## config.mk

```make
export PLATFORM = ihp-sg13g2
export DESIGN_NAME = cache_fill_wb_fsm_flat
export DESIGN_NICKNAME = d
export VERILOG_FILES = /design/src/rtl/cache_fill_wb_fsm_if.sv /design/src/rtl/cache_fill_wb_fsm.sv /design/src/flat_wrapper.sv
export SDC_FILE = /design/constraint.sdc
export NUM_CORES = 1
export LEC_CHECK = 0
export ABC_AREA = 1
export BUFFER_PORTS_ARGS = -buffer_cell sg13g2_buf_2
export CORE_AREA = 25 25 121 124
export DETAILED_ROUTE_END_ITERATION = 8
export DIE_AREA = 0 0 146 149
export HOLD_SLACK_MARGIN = 0.05
export PLACE_DENSITY = 0.69
export SLEW_MARGIN = 20
export SYNTH_ARGS = -nofsm -noshare
export SYNTH_HDL_FRONTEND = slang
export SYNTH_SLANG_ARGS = --single-unit
```

## constraint.sdc

```tcl
create_clock -name clk -period 4.8 [get_ports clk]
set_clock_uncertainty 0.1 [all_clocks]
set_input_delay 1.44 -clock clk [delete_from_list [all_inputs] [get_ports clk]]
set_output_delay 1.44 -clock clk [all_outputs]
set_load 0.005 [all_outputs]
```

## src/rtl/cache_fill_wb_fsm_if.sv

```systemverilog
// Memory-side bus of the cache miss handler: pipelined single-word reads with
// in-order responses, and single-word writes for dirty-victim write-back.
interface cache_fill_wb_fsm_if #(
  parameter int ADDR_W = 16,
  parameter int DATA_W = 16
);
  logic [ADDR_W-1:0] memory_address;
  logic              memory_read;
  logic              memory_write;
  logic [DATA_W-1:0] memory_wdata;
  logic [DATA_W-1:0] memory_data;
  logic              memory_data_valid;

  modport master (
    output memory_address, memory_read, memory_write, memory_wdata,
    input  memory_data, memory_data_valid
  );

  modport slave (
    input  memory_address, memory_read, memory_write, memory_wdata,
    output memory_data, memory_data_valid
  );
endinterface

```

## src/rtl/cache_fill_wb_fsm.sv

```systemverilog
// Cache miss handler: optional dirty-victim write-back, then a pipelined block
// fill that writes data-array words as responses arrive and commits the tag last.
module cache_fill_wb_fsm #(
  parameter int ADDR_W = 16,
  parameter int DATA_W = 16,
  parameter int WORDS  = 8
) (
  input  logic                     clk,
  input  logic                     rst_n,
  input  logic                     miss_detected,
  input  logic [ADDR_W-1:0]        miss_address,
  input  logic                     victim_dirty,
  input  logic [ADDR_W-1:0]        victim_address,
  input  logic [DATA_W-1:0]        victim_data,
  output logic                     fsm_busy,
  output logic                     write_data_array,
  output logic                     write_tag_array,
  output logic [$clog2(WORDS)-1:0] word_num,
  output logic                     fill_done,
  cache_fill_wb_fsm_if.master      mem
);

  localparam int BPW   = DATA_W / 8;
  localparam int WN_W  = $clog2(WORDS);
  localparam int OFF   = $clog2(WORDS * BPW);
  localparam int CNT_W = WN_W + 1;

  localparam logic [ADDR_W-1:0] BLK_MASK = ~ADDR_W'((1 << OFF) - 1);
  localparam logic [ADDR_W-1:0] STRIDE   = ADDR_W'(BPW);
  localparam logic [CNT_W-1:0]  LAST     = CNT_W'(WORDS - 1);
  localparam logic [CNT_W-1:0]  FULL     = CNT_W'(WORDS);
  localparam logic [CNT_W-1:0]  ONE      = CNT_W'(1);

  typedef enum logic [1:0] {IDLE, WRITEBACK, FILL, DONE} state_t;

  state_t             state, state_d;
  logic [ADDR_W-1:0]  fill_base, fill_base_d;
  logic [ADDR_W-1:0]  wb_base, wb_base_d;
  logic [CNT_W-1:0]   wb_cnt, wb_cnt_d;
  logic [CNT_W-1:0]   issue_cnt, issue_cnt_d;
  logic [CNT_W-1:0]   recv_cnt, recv_cnt_d;

  // NOTE: sequential state uses non-blocking assignments only, so every
  // register samples its next value from the same pre-edge snapshot.
  always_ff @(posedge clk or negedge rst_n) begin
    if (!rst_n) begin
      state     <= IDLE;
      fill_base <= '0;
      wb_base   <= '0;
      wb_cnt    <= '0;
      issue_cnt <= '0;
      recv_cnt  <= '0;
    end else begin
      state     <= state_d;
      fill_base <= fill_base_d;
      wb_base   <= wb_base_d;
      wb_cnt    <= wb_cnt_d;
      issue_cnt <= issue_cnt_d;
      recv_cnt  <= recv_cnt_d;
    end
  end

  // NOTE: every signal written here gets a default first; a path that left
  // one unassigned would infer a latch.
  always_comb begin
    state_d              = state;
    fill_base_d          = fill_base;
    wb_base_d            = wb_base;
    wb_cnt_d             = wb_cnt;
    issue_cnt_d          = issue_cnt;
    recv_cnt_d           = recv_cnt;
    fsm_busy             = 1'b0;
    write_data_array     = 1'b0;
    write_tag_array      = 1'b0;
    fill_done            = 1'b0;
    word_num             = '0;
    mem.memory_address   = '0;
    mem.memory_read      = 1'b0;
    mem.memory_write     = 1'b0;
    mem.memory_wdata     = '0;

    unique case (state)
      IDLE: begin
        if (miss_detected) begin
          fill_base_d = miss_address & BLK_MASK;
          wb_base_d   = victim_address & BLK_MASK;
          wb_cnt_d    = '0;
          issue_cnt_d = '0;
          recv_cnt_d  = '0;
          state_d     = victim_dirty ? WRITEBACK : FILL;
        end
      end

      WRITEBACK: begin
        fsm_busy           = 1'b1;
        mem.memory_write   = 1'b1;
        word_num           = wb_cnt[WN_W-1:0];
        mem.memory_address = wb_base + ADDR_W'(wb_cnt) * STRIDE;
        mem.memory_wdata   = victim_data;
        wb_cnt_d           = wb_cnt + ONE;
        if (wb_cnt == LAST) begin
          wb_cnt_d    = '0;
          issue_cnt_d = '0;
          recv_cnt_d  = '0;
          state_d     = FILL;
        end
      end

      FILL: begin
        fsm_busy = 1'b1;
        word_num = recv_cnt[WN_W-1:0];
        // Requests stream out independently of responses; the two overlap.
        if (issue_cnt < FULL) begin
          mem.memory_read    = 1'b1;
          mem.memory_address = fill_base + ADDR_W'(issue_cnt) * STRIDE;
          issue_cnt_d        = issue_cnt + ONE;
        end
        if (mem.memory_data_valid) begin
          write_data_array = 1'b1;
          recv_cnt_d       = recv_cnt + ONE;
          if (recv_cnt == LAST) state_d = DONE;
        end
      end

      DONE: begin
        fsm_busy        = 1'b1;
        write_tag_array = 1'b1;
        fill_done       = 1'b1;
        state_d         = IDLE;
      end

      default: state_d = IDLE;
    endcase
  end

endmodule

```

## src/flat_wrapper.sv

```systemverilog
// flat-port wrapper written by rule: the top's interface ports become plain ports
module cache_fill_wb_fsm_flat 
#(
  parameter int ADDR_W = 16,
  parameter int DATA_W = 16,
  parameter int WORDS  = 8
)
  (clk, rst_n, miss_detected, miss_address, victim_dirty, victim_address, victim_data, fsm_busy, write_data_array, write_tag_array, word_num, fill_done, mem_memory_address, mem_memory_read, mem_memory_write, mem_memory_wdata, mem_memory_data, mem_memory_data_valid);
  cache_fill_wb_fsm_if #(.ADDR_W(ADDR_W), .DATA_W(DATA_W)) mem_i ();
  input  logic clk;
  input  logic rst_n;
  input  logic miss_detected;
  input  logic [ADDR_W-1:0] miss_address;
  input  logic victim_dirty;
  input  logic [ADDR_W-1:0] victim_address;
  input  logic [DATA_W-1:0] victim_data;
  output logic fsm_busy;
  output logic write_data_array;
  output logic write_tag_array;
  output logic [$clog2(WORDS)-1:0] word_num;
  output logic fill_done;
  output wire logic [$bits(mem_i.memory_address)-1:0] mem_memory_address;
  output wire logic [$bits(mem_i.memory_read)-1:0] mem_memory_read;
  output wire logic [$bits(mem_i.memory_write)-1:0] mem_memory_write;
  output wire logic [$bits(mem_i.memory_wdata)-1:0] mem_memory_wdata;
  input wire logic [$bits(mem_i.memory_data)-1:0] mem_memory_data;
  input wire logic [$bits(mem_i.memory_data_valid)-1:0] mem_memory_data_valid;
  assign mem_memory_address = mem_i.memory_address;
  assign mem_memory_read = mem_i.memory_read;
  assign mem_memory_write = mem_i.memory_write;
  assign mem_memory_wdata = mem_i.memory_wdata;
  assign mem_i.memory_data = mem_memory_data;
  assign mem_i.memory_data_valid = mem_memory_data_valid;
  cache_fill_wb_fsm #(.ADDR_W(ADDR_W), .DATA_W(DATA_W), .WORDS(WORDS)) u_core (.clk(clk), .rst_n(rst_n), .miss_detected(miss_detected), .miss_address(miss_address), .victim_dirty(victim_dirty), .victim_address(victim_address), .victim_data(victim_data), .fsm_busy(fsm_busy), .write_data_array(write_data_array), .write_tag_array(write_tag_array), .word_num(word_num), .fill_done(fill_done), .mem(mem_i));
endmodule
```

## ihp-sg13g2_excerpts/config.mk

```make
# From ihp-sg13g2/config.mk (excerpt)
# The design's config.mk overrides what is set with ?=.
export DONT_USE_CELLS += \
sg13g2_lgcp_1 \
sg13g2_sighold \
sg13g2_slgcp_1 \
sg13g2_dfrbp_2
export CORE_MARGIN ?= 17.5
export PLACE_DENSITY ?= 0.65
export MIN_ROUTING_LAYER    ?= Metal2
export MAX_ROUTING_LAYER    ?= Metal5
```

## ihp-sg13g2_excerpts/tech.lef

```lef
# From ihp-sg13g2/lef/sg13g2_tech.lef (excerpt)
LAYER Metal2
  TYPE ROUTING ;
  DIRECTION VERTICAL ;
  PITCH 0.48 ;
  WIDTH 0.20 ;
END Metal2
LAYER Metal3
  TYPE ROUTING ;
  DIRECTION HORIZONTAL ;
  PITCH 0.42 ;
  WIDTH 0.20 ;
END Metal3
LAYER Metal4
  TYPE ROUTING ;
  DIRECTION VERTICAL ;
  PITCH 0.48 ;
  WIDTH 0.20 ;
END Metal4
LAYER Metal5
  TYPE ROUTING ;
  DIRECTION HORIZONTAL ;
  PITCH 0.42 ;
  WIDTH 0.20 ;
END Metal5
# From ihp-sg13g2/lef/sg13g2_stdcell.lef (excerpt)
SITE CoreSite
  CLASS CORE ;
  SIZE 0.48 BY 3.78 ;
END CoreSite
```

## ihp-sg13g2_excerpts/setRC.tcl

```tcl
# From ihp-sg13g2/setRC.tcl (excerpt)
# kohm/um and pF/um, for estimates until the routed wires are extracted.
set_layer_rc -layer Metal2 -resistance 2.53519E-03 -capacitance 1.69121E-04
set_layer_rc -layer Metal3 -resistance 1.54329E-03 -capacitance 1.82832E-04
set_layer_rc -layer Metal4 -resistance 6.31424E-04 -capacitance 1.66454E-04
set_layer_rc -layer Metal5 -resistance 6.84051E-04 -capacitance 8.57431E-05
set_wire_rc -signal -resistance 2.07259E-03 -capacitance 1.73072E-04
set_wire_rc -clock -resistance 2.48603E-03 -capacitance 1.44812E-04
```

## ihp-sg13g2_excerpts/cells.lib

```liberty
/* Parts of the Liberty data used for synthesis and timing (excerpt, values as in the source). It
   holds, for a selection of cell families, the type with the most total area after synthesis of the
   first run. Some cells of the worst setup path after layout of the first run are included. Delay
   tables are given for some arcs of that path, cut to the rows and columns near its slews and
   loads. The other tables are samples, cut to their first index points. Other cells, attributes and
   tables are omitted. */
/* ihp-sg13g2/lib/sg13g2_stdcell_typ_1p20V_25C.lib */
library (sg13g2_stdcell_typ_1p20V_25C) {
  delay_model : table_lookup;
  capacitive_load_unit (1,pf);
  leakage_power_unit : "1pW";
  time_unit : "1ns";
  voltage_unit : "1V";
  nom_temperature : 25;
  nom_voltage : 1.2;
  operating_conditions (sg13g2_stdcell_typ_1p20V_25C) {
    process : 1;
    temperature : 25;
    voltage : 1.2;
  }
  lu_table_template (TIMING_DELAY_7x7ds1) {
    variable_1 : input_net_transition;
    variable_2 : total_output_net_capacitance;
  }
  power_lut_template (passive_POWER_7x1ds1) {
    variable_1 : input_transition_time;
  }
  cell (sg13g2_buf_2) {
    area : 9.072;
    pin (X) {
      direction : "output";
      function : "A";
      timing () {
        related_pin : "A";
        timing_sense : positive_unate;
        timing_type : combinational;
        cell_rise (TIMING_DELAY_7x7ds1) {
          index_1 ("0.0186, 0.0966, 0.174");
          index_2 ("0.001, 0.0468, 0.078");
          values ( \
            "0.0560683, 0.126202, 0.169967", \
            "0.0935084, 0.164723, 0.20844", \
            "0.117733, 0.190429, 0.234213" \
          );
        }
      }
    }
    pin (A) {
      direction : "input";
      capacitance : 0.00261926;
    }
  }
  cell (sg13g2_dfrbpq_1) {
    area : 48.9888;
    cell_leakage_power : 510.516;
    pin (Q) {
      direction : "output";
      function : "IQ";
      timing () {
        related_pin : "CLK";
        timing_sense : non_unate;
        timing_type : rising_edge;
        cell_rise (TIMING_DELAY_7x7ds1) {
          index_1 ("0.0186, 0.0966, 0.174");
          index_2 ("0.001, 0.0234, 0.039");
          values ( \
            "0.156312, 0.221556, 0.264872", \
            "0.193883, 0.259702, 0.303134", \
            "0.219552, 0.28525, 0.328671" \
          );
        }
      }
    }
    pin (CLK) {
      direction : "input";
      capacitance : 0.00276968;
      internal_power () {
        rise_power (passive_POWER_7x1ds1) {
          index_1 ("0.0186, 0.0966");
          values ( \
            "0.0110468, 0.0106605" \
          );
        }
      }
    }
    pin (D) {
      direction : "input";
      capacitance : 0.00141962;
    }
    pin (RESET_B) {
      direction : "input";
      capacitance : 0.00508666;
    }
    ff (IQ,IQN) {
      clear : "RESET_B'";
      clocked_on : "CLK";
      next_state : "D";
    }
  }
  cell (sg13g2_mux2_1) {
    area : 18.144;
    cell_leakage_power : 246.339;
    pin (X) {
      direction : "output";
      function : "(!S*A0)+(S*A1)";
    }
    pin (A0) {
      direction : "input";
      capacitance : 0.00278055;
    }
    pin (A1) {
      direction : "input";
      capacitance : 0.00288461;
    }
    pin (S) {
      direction : "input";
      capacitance : 0.00505031;
    }
  }
  cell (sg13g2_nand2_1) {
    area : 7.2576;
    cell_leakage_power : 81.2456;
    pin (Y) {
      direction : "output";
      function : "!(A*B)";
      timing () {
        related_pin : "A";
        timing_sense : negative_unate;
        timing_type : combinational;
        cell_rise (TIMING_DELAY_7x7ds1) {
          index_1 ("0.0186, 0.0966");
          index_2 ("0.001, 0.0234");
          values ( \
            "0.022718, 0.0868603", \
            "0.0437056, 0.129513" \
          );
        }
      }
    }
    pin (A) {
      direction : "input";
      capacitance : 0.00288593;
    }
    pin (B) {
      direction : "input";
      capacitance : 0.00297812;
    }
  }
  cell (sg13g2_nand3_1) {
    area : 9.072;
    pin (Y) {
      direction : "output";
      function : "!(A*B*C)";
      timing () {
        related_pin : "A";
        timing_sense : negative_unate;
        timing_type : combinational;
        cell_fall (TIMING_DELAY_7x7ds1) {
          index_1 ("0.0186, 0.0966, 0.174, 0.3294, 0.6408");
          index_2 ("0.001, 0.0234, 0.039");
          values ( \
            "0.0439296, 0.180243, 0.273306", \
            "0.0694206, 0.217081, 0.310674", \
            "0.0856332, 0.252329, 0.347774", \
            "0.108146, 0.311207, 0.416124", \
            "0.140848, 0.401689, 0.527262" \
          );
        }
      }
      timing () {
        related_pin : "B";
        timing_sense : negative_unate;
        timing_type : combinational;
        cell_fall (TIMING_DELAY_7x7ds1) {
          index_1 ("0.0186, 0.0966");
          index_2 ("0.001, 0.0234, 0.039");
          values ( \
            "0.0533148, 0.188643, 0.281644", \
            "0.0793009, 0.223065, 0.316535" \
          );
        }
      }
    }
    pin (A) {
      direction : "input";
      capacitance : 0.00287977;
    }
    pin (B) {
      direction : "input";
      capacitance : 0.00300949;
    }
    pin (C) {
      direction : "input";
      capacitance : 0.00297917;
    }
  }
  cell (sg13g2_nand4_1) {
    area : 10.8864;
    pin (Y) {
      direction : "output";
      function : "!(A*B*C*D)";
      timing () {
        related_pin : "A";
        timing_sense : negative_unate;
        timing_type : combinational;
        cell_fall (TIMING_DELAY_7x7ds1) {
          index_1 ("0.174, 0.3294");
          index_2 ("0.001, 0.0234, 0.039");
          values ( \
            "0.101703, 0.302745, 0.426483", \
            "0.128065, 0.362824, 0.492718" \
          );
        }
      }
    }
    pin (A) {
      direction : "input";
      capacitance : 0.00287103;
    }
    pin (B) {
      direction : "input";
      capacitance : 0.00301034;
    }
    pin (C) {
      direction : "input";
      capacitance : 0.00302907;
    }
    pin (D) {
      direction : "input";
      capacitance : 0.00299934;
    }
  }
  cell (sg13g2_nor2_1) {
    area : 7.2576;
    cell_leakage_power : 82.9235;
    pin (Y) {
      direction : "output";
      function : "!(A+B)";
    }
    pin (A) {
      direction : "input";
      capacitance : 0.00304068;
    }
    pin (B) {
      direction : "input";
      capacitance : 0.00291906;
    }
  }
  cell (sg13g2_nor3_2) {
    area : 16.3296;
    pin (Y) {
      direction : "output";
      function : "!(A+B+C)";
      timing () {
        related_pin : "C";
        timing_sense : negative_unate;
        timing_type : combinational;
        cell_rise (TIMING_DELAY_7x7ds1) {
          index_1 ("0.174, 0.3294, 0.6408");
          index_2 ("0.001, 0.0468, 0.078");
          values ( \
            "0.0837911, 0.313448, 0.451341", \
            "0.103388, 0.372808, 0.514885", \
            "0.131708, 0.469908, 0.631673" \
          );
        }
      }
    }
    pin (A) {
      direction : "input";
      capacitance : 0.00575969;
    }
    pin (B) {
      direction : "input";
      capacitance : 0.0057518;
    }
    pin (C) {
      direction : "input";
      capacitance : 0.00557185;
    }
  }
  cell (sg13g2_o21ai_1) {
    area : 9.072;
    cell_leakage_power : 126.64;
    pin (Y) {
      direction : "output";
      function : "!((A1+A2)*B1)";
    }
    pin (A1) {
      direction : "input";
      capacitance : 0.00337155;
    }
    pin (A2) {
      direction : "input";
      capacitance : 0.0033406;
    }
    pin (B1) {
      direction : "input";
      capacitance : 0.00320963;
    }
  }
}
```

Cells and area after synthesis of the first run, for the excerpt's cell types
{ "synth_cell_usage": {"columns": ["cell", "n", "total_area_um2"], "rows": [
  ["dfrbpq_1", 38, 1861.6],
  ["mux2_1", 15, 272.2],
  ["o21ai_1", 28, 254.0],
  ["nand2_1", 31, 225.0],
  ["nor2_1", 31, 225.0],
  ["nand3_1", 10, 90.7],
  ["nor3_2", 2, 32.7],
  ["nand4_1", 2, 21.8],
  ["other types (15)", 106, 849.1],
  ["total", 263, 3831.9]
]} }

Cell delays on the worst setup path of the routed design of the first run
Extracted parasitics: loads include the wires, and delays are computed at the effective capacitance, not at the whole load.
{ "layout_path_start": {"kind": "reg2out", "launch_clock_arrival_ns": 0.2248} }
{ "layout_arcs": {"columns": ["cell", "pins", "edges", "wire_delay_in_ns", "input_slew_ns", "output_load_pF", "cell_delay_ns"], "rows": [
  ["dfrbpq_1", "CLK to Q", "rise to rise", 0.0000, 0.0415, 0.0173, 0.2147],
  ["nand3_1", "B to Y", "rise to fall", 0.0002, 0.0781, 0.0227, 0.2101],
  ["nor3_2", "C to Y", "fall to rise", 0.0004, 0.2058, 0.0236, 0.2047],
  ["nand4_1", "A to Y", "rise to fall", 0.0004, 0.1959, 0.0214, 0.2930],
  ["nor3_2", "C to Y", "fall to rise", 0.0004, 0.2779, 0.0205, 0.2059],
  ["nand3_1", "A to Y", "rise to fall", 0.0002, 0.1886, 0.0119, 0.1702],
  ["nand2b_2", "B to Y", "fall to rise", 0.0001, 0.1405, 0.0061, 0.0554],
  ["nand3_1", "A to Y", "rise to fall", 0.0001, 0.0440, 0.0052, 0.0788],
  ["nand2_1", "A to Y", "fall to rise", 0.0001, 0.0719, 0.0034, 0.0456],
  ["buf_2", "A to X", "rise to rise", 0.0000, 0.0347, 0.0076, 0.0739]
]} }
{ "layout_path_end": {"t_arrival_ns": 1.7791, "t_required_ns": 3.2600, "slack_ns": 1.4809} }

==> flow_metrics.py, run 1 <==
metrics = {
    "outcome": {
        "outcome": "finished clean",
    },
    "final_layout": {
        "final_cell_mix": "buf_2 (84), inv_1 (39), dfrbpq_1 (38), nor2_1 (31), nand2_1 (31)",
        "area_growth_syn_to_layout_pct": 24.3,
        "n_antenna_cell": 0,
        "final_net_count": 432,
        "post-route-util_pct": 52.8,
        "final_common_cell": "buf_2",
        "multi_input_area_sq_mm": 0.00168,
        "regArea_sq_mm": 0.00186,
        "fillers": 547,
        "drive_gt1_share_pct": 27.5,
        "stdcell_area_sq_mm": 0.00476,
    },
    "die": {
        "ios": 110,
        "die_height_microns": 149,
        "core_sq_mm": 0.00903,
        "num_rows": 25,
        "die-area_sq_mm": 0.0218,
        "tapCellCount": 0,
        "start_util_pct": 42.5,
        "die_w_microns": 146,
    },
    "yosys": {
        "synth-seq-cells": 38,
        "synthDistinctLibCells": 23,
        "synth_compound_area_share_pct": 12.1,
        "avgSynthCellArea_sq_um": 14.6,
        "synth_comb_area_leader": "simple AND/OR/NAND/NOR gates",
        "synthMuxAreaShare_pct": 7.62,
        "synth-seq-area-share_pct": 48.6,
        "yosysWarnings": 1,
        "synthFlopType": "dfrbpq_1",
        "syn_inst": 263,
        "syn_nets": 332,
        "yosys.area_share.simple_pct": 24.1,
        "synth-xor-area-share_pct": 0,
        "synth_area_sq_mm": 0.00383,
    },
    "global_route": {
        "grt_pass1_wl_microns": 14100,
        "grt_overflow": 0,
        "track_usage_pct": 5.94,
        "grt_pass1_vias": 2059,
        "antenna_found_initial": 0,
        "grt_max_degree": 9,
    },
    "worst_setup_path": {
        "rrSetupSlack_ns": 3.10,
        "r2r-start": "u_core.state[1]",
        "worstSetupPathType": "reg -> out",
        "r2r-end": "u_core.issue_cnt[3]",
        "cp.arrival_ns": 1.78,
        "r2r_cells": 12,
        "endpoint_kind": "output port",
        "required_ns": 3.26,
        "startpoint_type": "register",
        "worstPathMaxFanout": 5,
    },
    "placed_design": {
        "gp_congestion": 0.529,
        "portBuffers": 84,
        "dpl-instance-area_sq_mm": 0.00462,
        "dp.final_hpwl_microns": 7840,
    },
    "hold_path": {
        "worstHoldStart": "u_core.fill_base[6]",
        "holdPathEnd": "u_core.fill_base[6]",
        "hold_path_class": "reg -> reg",
        "holdPathStages": 2,
    },
    "route": {
        "vias": 1956,
        "via_per_inst": 5.39,
        "drtPass1Iterations": 4,
        "avgRoutedWirePerCell_microns": 25.6,
        "final_antenna_net_count": 0,
        "drt_iter0_markers": 96,
        "drc": 0,
        "routed_wl_microns": 9280,
    },
    "clock_tree": {
        "cts.sinks": 38,
        "clock-root-buffer": "buf_4",
        "post_cts_resized": 0,
        "cts_made_buffers": 9,
        "insertion_delay_ns": 0.22,
        "clk_path_buf_depth": 2,
        "postCtsHoldBufs": 0,
        "cts_tree": "built",
        "post_cts.repair.setup_buffers": 0,
        "clk_pin_slew_ns": 0.04,
        "htree_num_levels": 3,
    },
    "sta": {
        "period_needed_ns": 3.32,
        "relSlewSlack_pct": 88.9,
        "rsz0062_at_grt": "false",
        "fin_hold_ws_ns": 0.215,
        "setup_tns_ns": 0,
        "hold_viol": 0,
        "finalSetupViolations": 0,
        "slew_violations": 0,
        "tightest_slew_ns": 0.278,
        "drv_fanout": 0,
        "fmax_ghz": 0.301,
        "min_period_over_period_pct": 69.1,
    },
    "pwr": {
        "max-vdd-ir-drop_v": 0.00330,
        "power_density_mw_per_mm2": 271,
        "power_leakage_nw": 291,
    },
    "run": {
        "maxCapViolCount": 0,
    },
}
-- sequential cells by signal, indices dropped and copies added, names as in the netlist --
| name | flops |
|---|---|
| u_core.issue_cnt | 4 |
| u_core.fill_base | 12 |
| u_core.wb_base | 12 |
| u_core.wb_cnt | 4 |
| u_core.recv_cnt | 4 |
| u_core.state | 2 |
-- where the power goes --
| group | switching, mW | internal (mW) |
|---|---|---|
| Clock | 0.0723 | 0.0699 |
| Sequential | 0.0595 | 0.618 |
| Combinational | 0.253 | 0.217 |
| Total | 0.385 | 0.905 |
-- layout make-up --
type	instances	area share, %
clock inverters	2	0.228
repair buffers	98	18.1
multi-input cells	177	35.3
tie cells	1	0.152
clock buffers	9	2.74
inverters	38	4.38
flip-flops and latches	38	39.1
-- cells in the mapped netlist, drive strengths merged (2+ instances only) --
| cell | instances | share of area (%) |
|---|---|---|
| a21o | 2 | 0.66 |
| a21oi | 18 | 4.3 |
| a22oi | 2 | 0.57 |
| buf | 9 | 1.9 |
| dfrbpq | 38 | 49 |
| inv | 38 | 5.4 |
| mux2 | 16 | 7.6 |
| nand2 | 31 | 5.9 |
| nand2b | 9 | 2.3 |
| nand3 | 10 | 2.4 |
| nand4 | 2 | 0.57 |
| nor2 | 33 | 6.4 |
| nor2b | 18 | 4.3 |
| nor3 | 7 | 2.0 |
| o21ai | 28 | 6.6 |
-- worst max-delay path by stage --
stage / end / startpoint / slack, ns
after floorplan: write_data_array / mem_memory_data_valid / 1.69
after global placement: write_data_array / mem_memory_data_valid / 1.49
after detailed placement: write_data_array / mem_memory_data_valid / 1.49
after CTS: mem_memory_address[15] / u_core.wb_base[4] / 1.47
after global routing: mem_memory_address[15] / u_core.wb_base[4] / 1.24
final: mem_memory_address[15] / u_core.wb_base[4] / 1.48
-- routing by layer --
layer	global-route usage (%)	share of wire, %	vias to the layer above	routed length (microns)
Metal5	0	0	-	0
Metal4	0.0644	2.1	0	196
Metal3	8.60	40	26	3710
Metal2	16.1	58	852	5370
Metal1	-	-	1078	-
-- worst max-delay path, cell delays in order, from the launching register on --
cell	delay (ns)
dfrbpq_1	0.21
nand3_1	0.21
nor3_2	0.20
nand4_1	0.29
nor3_2	0.21
nand3_1	0.17
nand2b_2	0.06
nand3_1	0.08
nand2_1	0.05
buf_2	0.07
-- cell families after synthesis --
logic type / after synthesis
AND/OR/NAND/NOR: 111
AO/OA/AOI/OAI: 50
buffers and inverters: 47
flip-flops: 38
multiplexers: 16
other: 1
-- stage by stage --
| stage | std cells | total power [mW] | worst slack (ns) |
|---|---|---|---|
| global placement | 352 | 1.14 | 1.49 |
| CTS | 363 | 1.31 | 1.47 |
| finish | 363 | 1.29 | 1.48 |
| global route | 363 | 1.38 | 1.24 |
| floorplan | 263 | 0.957 | 1.69 |
| detailed placement | 352 | 1.16 | 1.49 |
(Power assumes the default switching activity.)
==> run 2: changes to the inputs <==
--- a/config.mk
+++ b/config.mk
@@ -11,7 +11,7 @@
 export DETAILED_ROUTE_END_ITERATION = 8
 export DIE_AREA = 0 0 146 149
 export HOLD_SLACK_MARGIN = 0.05
-export PLACE_DENSITY = 0.69
+export PLACE_DENSITY = 0.72
 export SLEW_MARGIN = 20
 export SYNTH_ARGS = -nofsm -noshare
 export SYNTH_HDL_FRONTEND = slang
==> constraint.sdc (replaced) <==
create_clock -name clk -period 2.85 [get_ports clk]
set_clock_uncertainty 0.1 [all_clocks]
set_input_delay 0.855 -clock clk [delete_from_list [all_inputs] [get_ports clk]]
set_output_delay 0.855 -clock clk [all_outputs]
set_load 0.005 [all_outputs]
==> flow_metrics.py, run 2 (synthesis results as in run 1) <==
metrics = {
    "pwr": {
        "p_int_mw": 1.52,
        "power_leakage_nw": 292,
        "p_clk_share_pct": 11.1,
        "max-vdd-ir-drop_v": 0.00514,
        "p_sw_mw": 0.651,
        "power_frac_comb_pct": 36.3,
        "p_sw_share_pct": 29.9,
        "power_density_mw_per_mm2": 456,
        "total_power_mw": 2.18,
        "seq_power_share_pct": 52.7,
    },
    "die": {
        "die_height_microns": 149,
        "core_sq_mm": 0.00903,
        "tapCellCount": 0,
        "die-area_sq_mm": 0.0218,
        "num_rows": 25,
        "start_util_pct": 42.5,
        "die_w_microns": 146,
        "ios": 110,
    },
    "worst_setup_path": {
        "endpoint_kind": "output port",
        "rrSetupSlack_ns": 1.16,
        "required_ns": 1.90,
        "startpoint_type": "register",
        "cp.arrival_ns": 1.74,
        "worstPathMaxFanout": 5,
        "worstSetupPathType": "reg -> out",
    },
    "clock_tree": {
        "cts_made_buffers": 9,
        "post_cts_resized": 0,
        "insertion_delay_ns": 0.22,
        "htree_num_levels": 3,
        "clk_path_buf_depth": 2,
        "cts_tree": "built",
        "cts.sinks": 38,
        "clock-root-buffer": "buf_4",
        "clk_pin_slew_ns": 0.04,
    },
    "final_layout": {
        "final_net_count": 433,
        "drive_gt1_share_pct": 27.7,
        "final_cell_mix": "buf_2 (85), inv_1 (39), dfrbpq_1 (38), nor2_1 (31), nand2_1 (31)",
        "area_growth_syn_to_layout_pct": 24.6,
        "n_antenna_cell": 0,
        "final_common_cell": "buf_2",
        "reg_top3": "u_core.fill_base: 12 flops, u_core.wb_base: 12 flops",
        "post-route-util_pct": 52.9,
    },
    "placed_design": {
        "dp_slack_ns": 0.363,
        "portBuffers": 84,
        "gp_congestion": 0.523,
        "dp.final_hpwl_microns": 7660,
    },
    "route": {
        "drt_iter0_markers": 104,
        "via_per_inst": 5.53,
        "vias": 2012,
        "drc": 0,
        "drtPass1Iterations": 4,
        "drt-metal2-wl_microns": 5240,
        "routed_wl_microns": 9220,
        "route.metal3.wl_microns": 3880,
        "route.metal4.wl_microns": 95,
        "avgRoutedWirePerCell_microns": 25.3,
        "final_antenna_net_count": 0,
    },
    "sta": {
        "fin_ws_ns": 0.151,
        "drv_fanout": 0,
        "period_needed_ns": 2.70,
        "min_period_over_period_pct": 94.7,
        "finalSetupViolations": 0,
        "tightest_slew_ns": 0.239,
        "fin_hold_ws_ns": 0.209,
        "rsz0062_at_grt": "false",
        "relSlewSlack_pct": 90.5,
        "fmax_ghz": 0.371,
        "slew_violations": 0,
        "hold_viol": 0,
        "setup_tns_ns": 0,
    },
    "global_route": {
        "gr-usage-metal4_pct": 0,
        "grt_pass1_wl_microns": 13600,
        "grtUsagemetal2_pct": 15.3,
        "track_usage_pct": 5.76,
        "top_usage_layer": "Metal2",
        "grt_max_degree": 9,
        "antenna_found_initial": 0,
        "grt_pass1_vias": 2037,
        "grt_overflow": 0,
        "grt_util_metal3_pct": 8.63,
    },
    "outcome": {
        "outcome": "finished clean",
    },
    "run": {
        "maxCapViolCount": 0,
    },
    "hold_path": {
        "hold_path_class": "reg -> reg",
    },
}
run 2: changes by cell type in the layout (fill, tap and decap cells not counted):
| cell | change |
|---|---|
| buf_2 | +1 |
run 2: timing repair:
| item | in CTS | in global routing |
|---|---|---|
| hold buffers | 0 | 0 |
| setup buffers | 0 | 1 |
| endpoints found under the hold margin | 0 | 0 |
| setup endpoints to repair | 0 | 2 |
run 2: per-layer routing:
metal | up-vias | share of wire [%]
Metal1 | 1073 | -
Metal2 | 908 | 57
Metal3 | 28 | 42
Metal4 | 3 | 1.0
Metal5 | - | 0.043
run 2: cell type report:
class,count,area [sq um]
Inverter,38,209
Sequential cell,38,1860
Clock inverter,2,10.9
Multi-Input combinational cell,177,1680
Clock buffer,9,131
Fill cell,522,4250
Tie cell,1,7.26
Timing Repair Buffer,99,873
run 2: final timing paths:
path	cells past startpoint	from	end
setup / recovery	10	u_core.wb_base[4]	mem_memory_address[15]
hold / removal	2	u_core.recv_cnt[3]	u_core.recv_cnt[3]
setup reg to reg	12	u_core.state[1]	u_core.issue_cnt[3]
hold reg to reg	2	u_core.recv_cnt[3]	u_core.recv_cnt[3]
max in group asynchronous	3	rst_n	u_core.fill_base[9]
min in group asynchronous	1	rst_n	u_core.recv_cnt[2]
run 2: power groups by stage:
stage / Combinational [mW] / Clock, mW / Sequential, mW
floorplan: 0.491 / 0 / 1.12
global placement: 0.780 / 0 / 1.15
detailed placement: 0.799 / 0 / 1.15
CTS: 0.803 / 0.250 / 1.14
global route: 0.888 / 0.271 / 1.16
finish: 0.789 / 0.241 / 1.15
run 2: per-stage QoR:
stage	std cells	cell area, sq um
after floorplan	263	3830
after global placement	352	4620
after detailed placement	352	4620
after CTS	363	4760
after global routing	364	4770
final	364	4770
run 2: worst max-delay path, stage by stage, from the launching register on:
cell      delay (ns)
dfrbpq_1        0.22
nand3_1         0.20
nor3_2          0.20
nand4_1         0.19
buf_2           0.13
nor3_2          0.15
nand3_1         0.16
nand2b_2        0.05
nand3_1         0.09
nand2_1         0.05
buf_2           0.08
==> run 3: changes to the inputs <==
--- a/config.mk
+++ b/config.mk
@@ -12,6 +12,7 @@
 export DIE_AREA = 0 0 146 149
 export HOLD_SLACK_MARGIN = 0.05
 export PLACE_DENSITY = 0.72
+export RECOVER_POWER = 100
 export SLEW_MARGIN = 20
 export SYNTH_ARGS = -nofsm -noshare
 export SYNTH_HDL_FRONTEND = slang
==> flow_metrics.py, run 3 (synthesis results as in run 1) <==
metrics = {
    "outcome": {
        "outcome": "finished clean",
    },
    "worst_setup_path": {
        "cp.arrival_ns": 1.74,
        "r2r-end": "u_core.issue_cnt[3]",
        "startpoint_type": "register",
        "required_ns": 1.90,
        "rrSetupSlack_ns": 1.06,
        "worstPathMaxFanout": 5,
        "worstSetupPathType": "reg -> out",
        "r2r_cells": 12,
        "endpoint_kind": "output port",
        "r2r-start": "u_core.state[1]",
    },
    "global_route": {
        "grt_pass1_vias": 2037,
        "top_usage_layer": "Metal2",
        "grtUsagemetal2_pct": 15.3,
        "grt_util_metal3_pct": 8.63,
        "track_usage_pct": 5.76,
        "grt_pass1_wl_microns": 13600,
        "grt_overflow": 0,
        "gr-usage-metal4_pct": 0,
        "antenna_found_initial": 0,
        "grt_max_degree": 9,
    },
    "route": {
        "via_per_inst": 5.45,
        "drtPass1Iterations": 4,
        "drt_iter0_markers": 91,
        "routed_wl_microns": 9170,
        "vias": 1985,
        "avgRoutedWirePerCell_microns": 25.2,
        "final_antenna_net_count": 0,
        "drc": 0,
    },
    "clock_tree": {
        "clock-root-buffer": "buf_4",
        "postCtsHoldBufs": 0,
        "cts_tree": "built",
        "clk_pin_slew_ns": 0.04,
        "cts_made_buffers": 9,
        "insertion_delay_ns": 0.22,
        "cts.sinks": 38,
        "htree_num_levels": 3,
        "clk_path_buf_depth": 2,
    },
    "run": {
        "maxCapViolCount": 0,
    },
    "final_layout": {
        "n_antenna_cell": 0,
        "drive_gt1_share_pct": 17.0,
        "stdcell_area_sq_mm": 0.00470,
        "final_cell_mix": "buf_1 (50), buf_2 (49), inv_1 (40), dfrbpq_1 (38), nor2_1 (33)",
        "final_common_cell": "buf_1",
        "post-route-util_pct": 52.1,
        "final_net_count": 433,
        "reg_top3": "u_core.fill_base: 12 flops, u_core.wb_base: 12 flops",
        "area_growth_syn_to_layout_pct": 22.6,
    },
    "sta": {
        "relSlewSlack_pct": 87.1,
        "min_period_over_period_pct": 94.7,
        "setup_tns_ns": 0,
        "rsz0062_at_grt": "false",
        "drv_fanout": 0,
        "tightest_slew_ns": 0.324,
        "slew_violations": 0,
        "finalSetupViolations": 0,
        "period_needed_ns": 2.70,
        "hold_viol": 0,
        "fin_hold_ws_ns": 0.206,
        "fmax_ghz": 0.370,
    },
    "hold_path": {
        "worstHoldStart": "u_core.recv_cnt[3]",
        "holdPathStages": 2,
        "holdPathEnd": "u_core.recv_cnt[3]",
        "hold_path_class": "reg -> reg",
    },
    "die": {
        "die-area_sq_mm": 0.0218,
        "die_w_microns": 146,
        "die_height_microns": 149,
        "core_sq_mm": 0.00903,
        "num_rows": 25,
        "tapCellCount": 0,
        "ios": 110,
        "start_util_pct": 42.5,
    },
    "placed_design": {
        "gp_congestion": 0.523,
        "portBuffers": 84,
        "dp.final_hpwl_microns": 7660,
        "dpl-instance-area_sq_mm": 0.00462,
    },
    "pwr": {
        "total_power_mw": 2.13,
        "power_leakage_nw": 292,
        "power_density_mw_per_mm2": 453,
        "max-vdd-ir-drop_v": 0.00504,
    },
}
==> run 3: how the worst max path moves through the flow <==
stage / start / endpoint / slack (ns) / cells past startpoint
4_1_cts: u_core.wb_base[4] / mem_memory_address[15] / 0.10 / 9
2_1_floorplan: u_core.wb_base[4] / mem_memory_address[15] / 0.77 / 8
5_1_grt: u_core.wb_base[4] / mem_memory_address[15] / 0.008 / 10
6_report: u_core.wb_base[4] / mem_memory_address[15] / 0.15 / 10
3_3_place_gp: u_core.wb_base[4] / mem_memory_address[15] / 0.46 / 9
3_5_place_dp: u_core.wb_base[4] / mem_memory_address[15] / 0.36 / 9
==> run 3: timing repair <==
item / CTS / global route
setup buffers: 0 / 1
setup endpoints to repair: 0 / 2
gates resized for setup: 0 / 0
hold endpoints to repair: 0 / 0
==> run 3: area by class of cell <==
| class | instances | area, sq um |
|---|---|---|
| Clock buffer | 9 | 131 |
| Timing Repair Buffer | 99 | 807 |
| Tie cell | 1 | 7.26 |
| Fill cell | 539 | 4330 |
| Sequential cell | 38 | 1860 |
| Multi-Input combinational cell | 177 | 1670 |
| Clock inverter | 2 | 10.9 |
| Inverter | 38 | 207 |
==> run 3: metal layers <==
metal / wire length (microns) / share of wire, %
Metal3: 3870 / 42
Metal2: 5180 / 57
Metal4: 118 / 1.3
Metal5: 0 / 0
==> run 3: worst max-delay path, stage by stage (launching register included) <==
cell,delay [ns]
dfrbpq_1,0.22
nand3_1,0.20
nor3_2,0.20
nand4_1,0.19
buf_2,0.13
nor3_2,0.15
nand3_1,0.16
nand2b_2,0.05
nand3_1,0.09
nand2_1,0.06
buf_2,0.08
==> run 3: stage by stage <==
stage,cells,worst slack (ns)
floorplan,263,0.775
detailed placement,352,0.363
global placement,352,0.455
CTS,363,0.103
finish,364,0.150
global route,364,0.00844
==> run 3: report_power, final <==
| part | total, mW | internal [mW] | switching [mW] |
|---|---|---|---|
| clock | 0.240 | 0.118 | 0.122 |
| combinational | 0.744 | 0.330 | 0.414 |
| sequential | 1.14 | 1.04 | 0.102 |
| total | 2.13 | 1.49 | 0.639 |
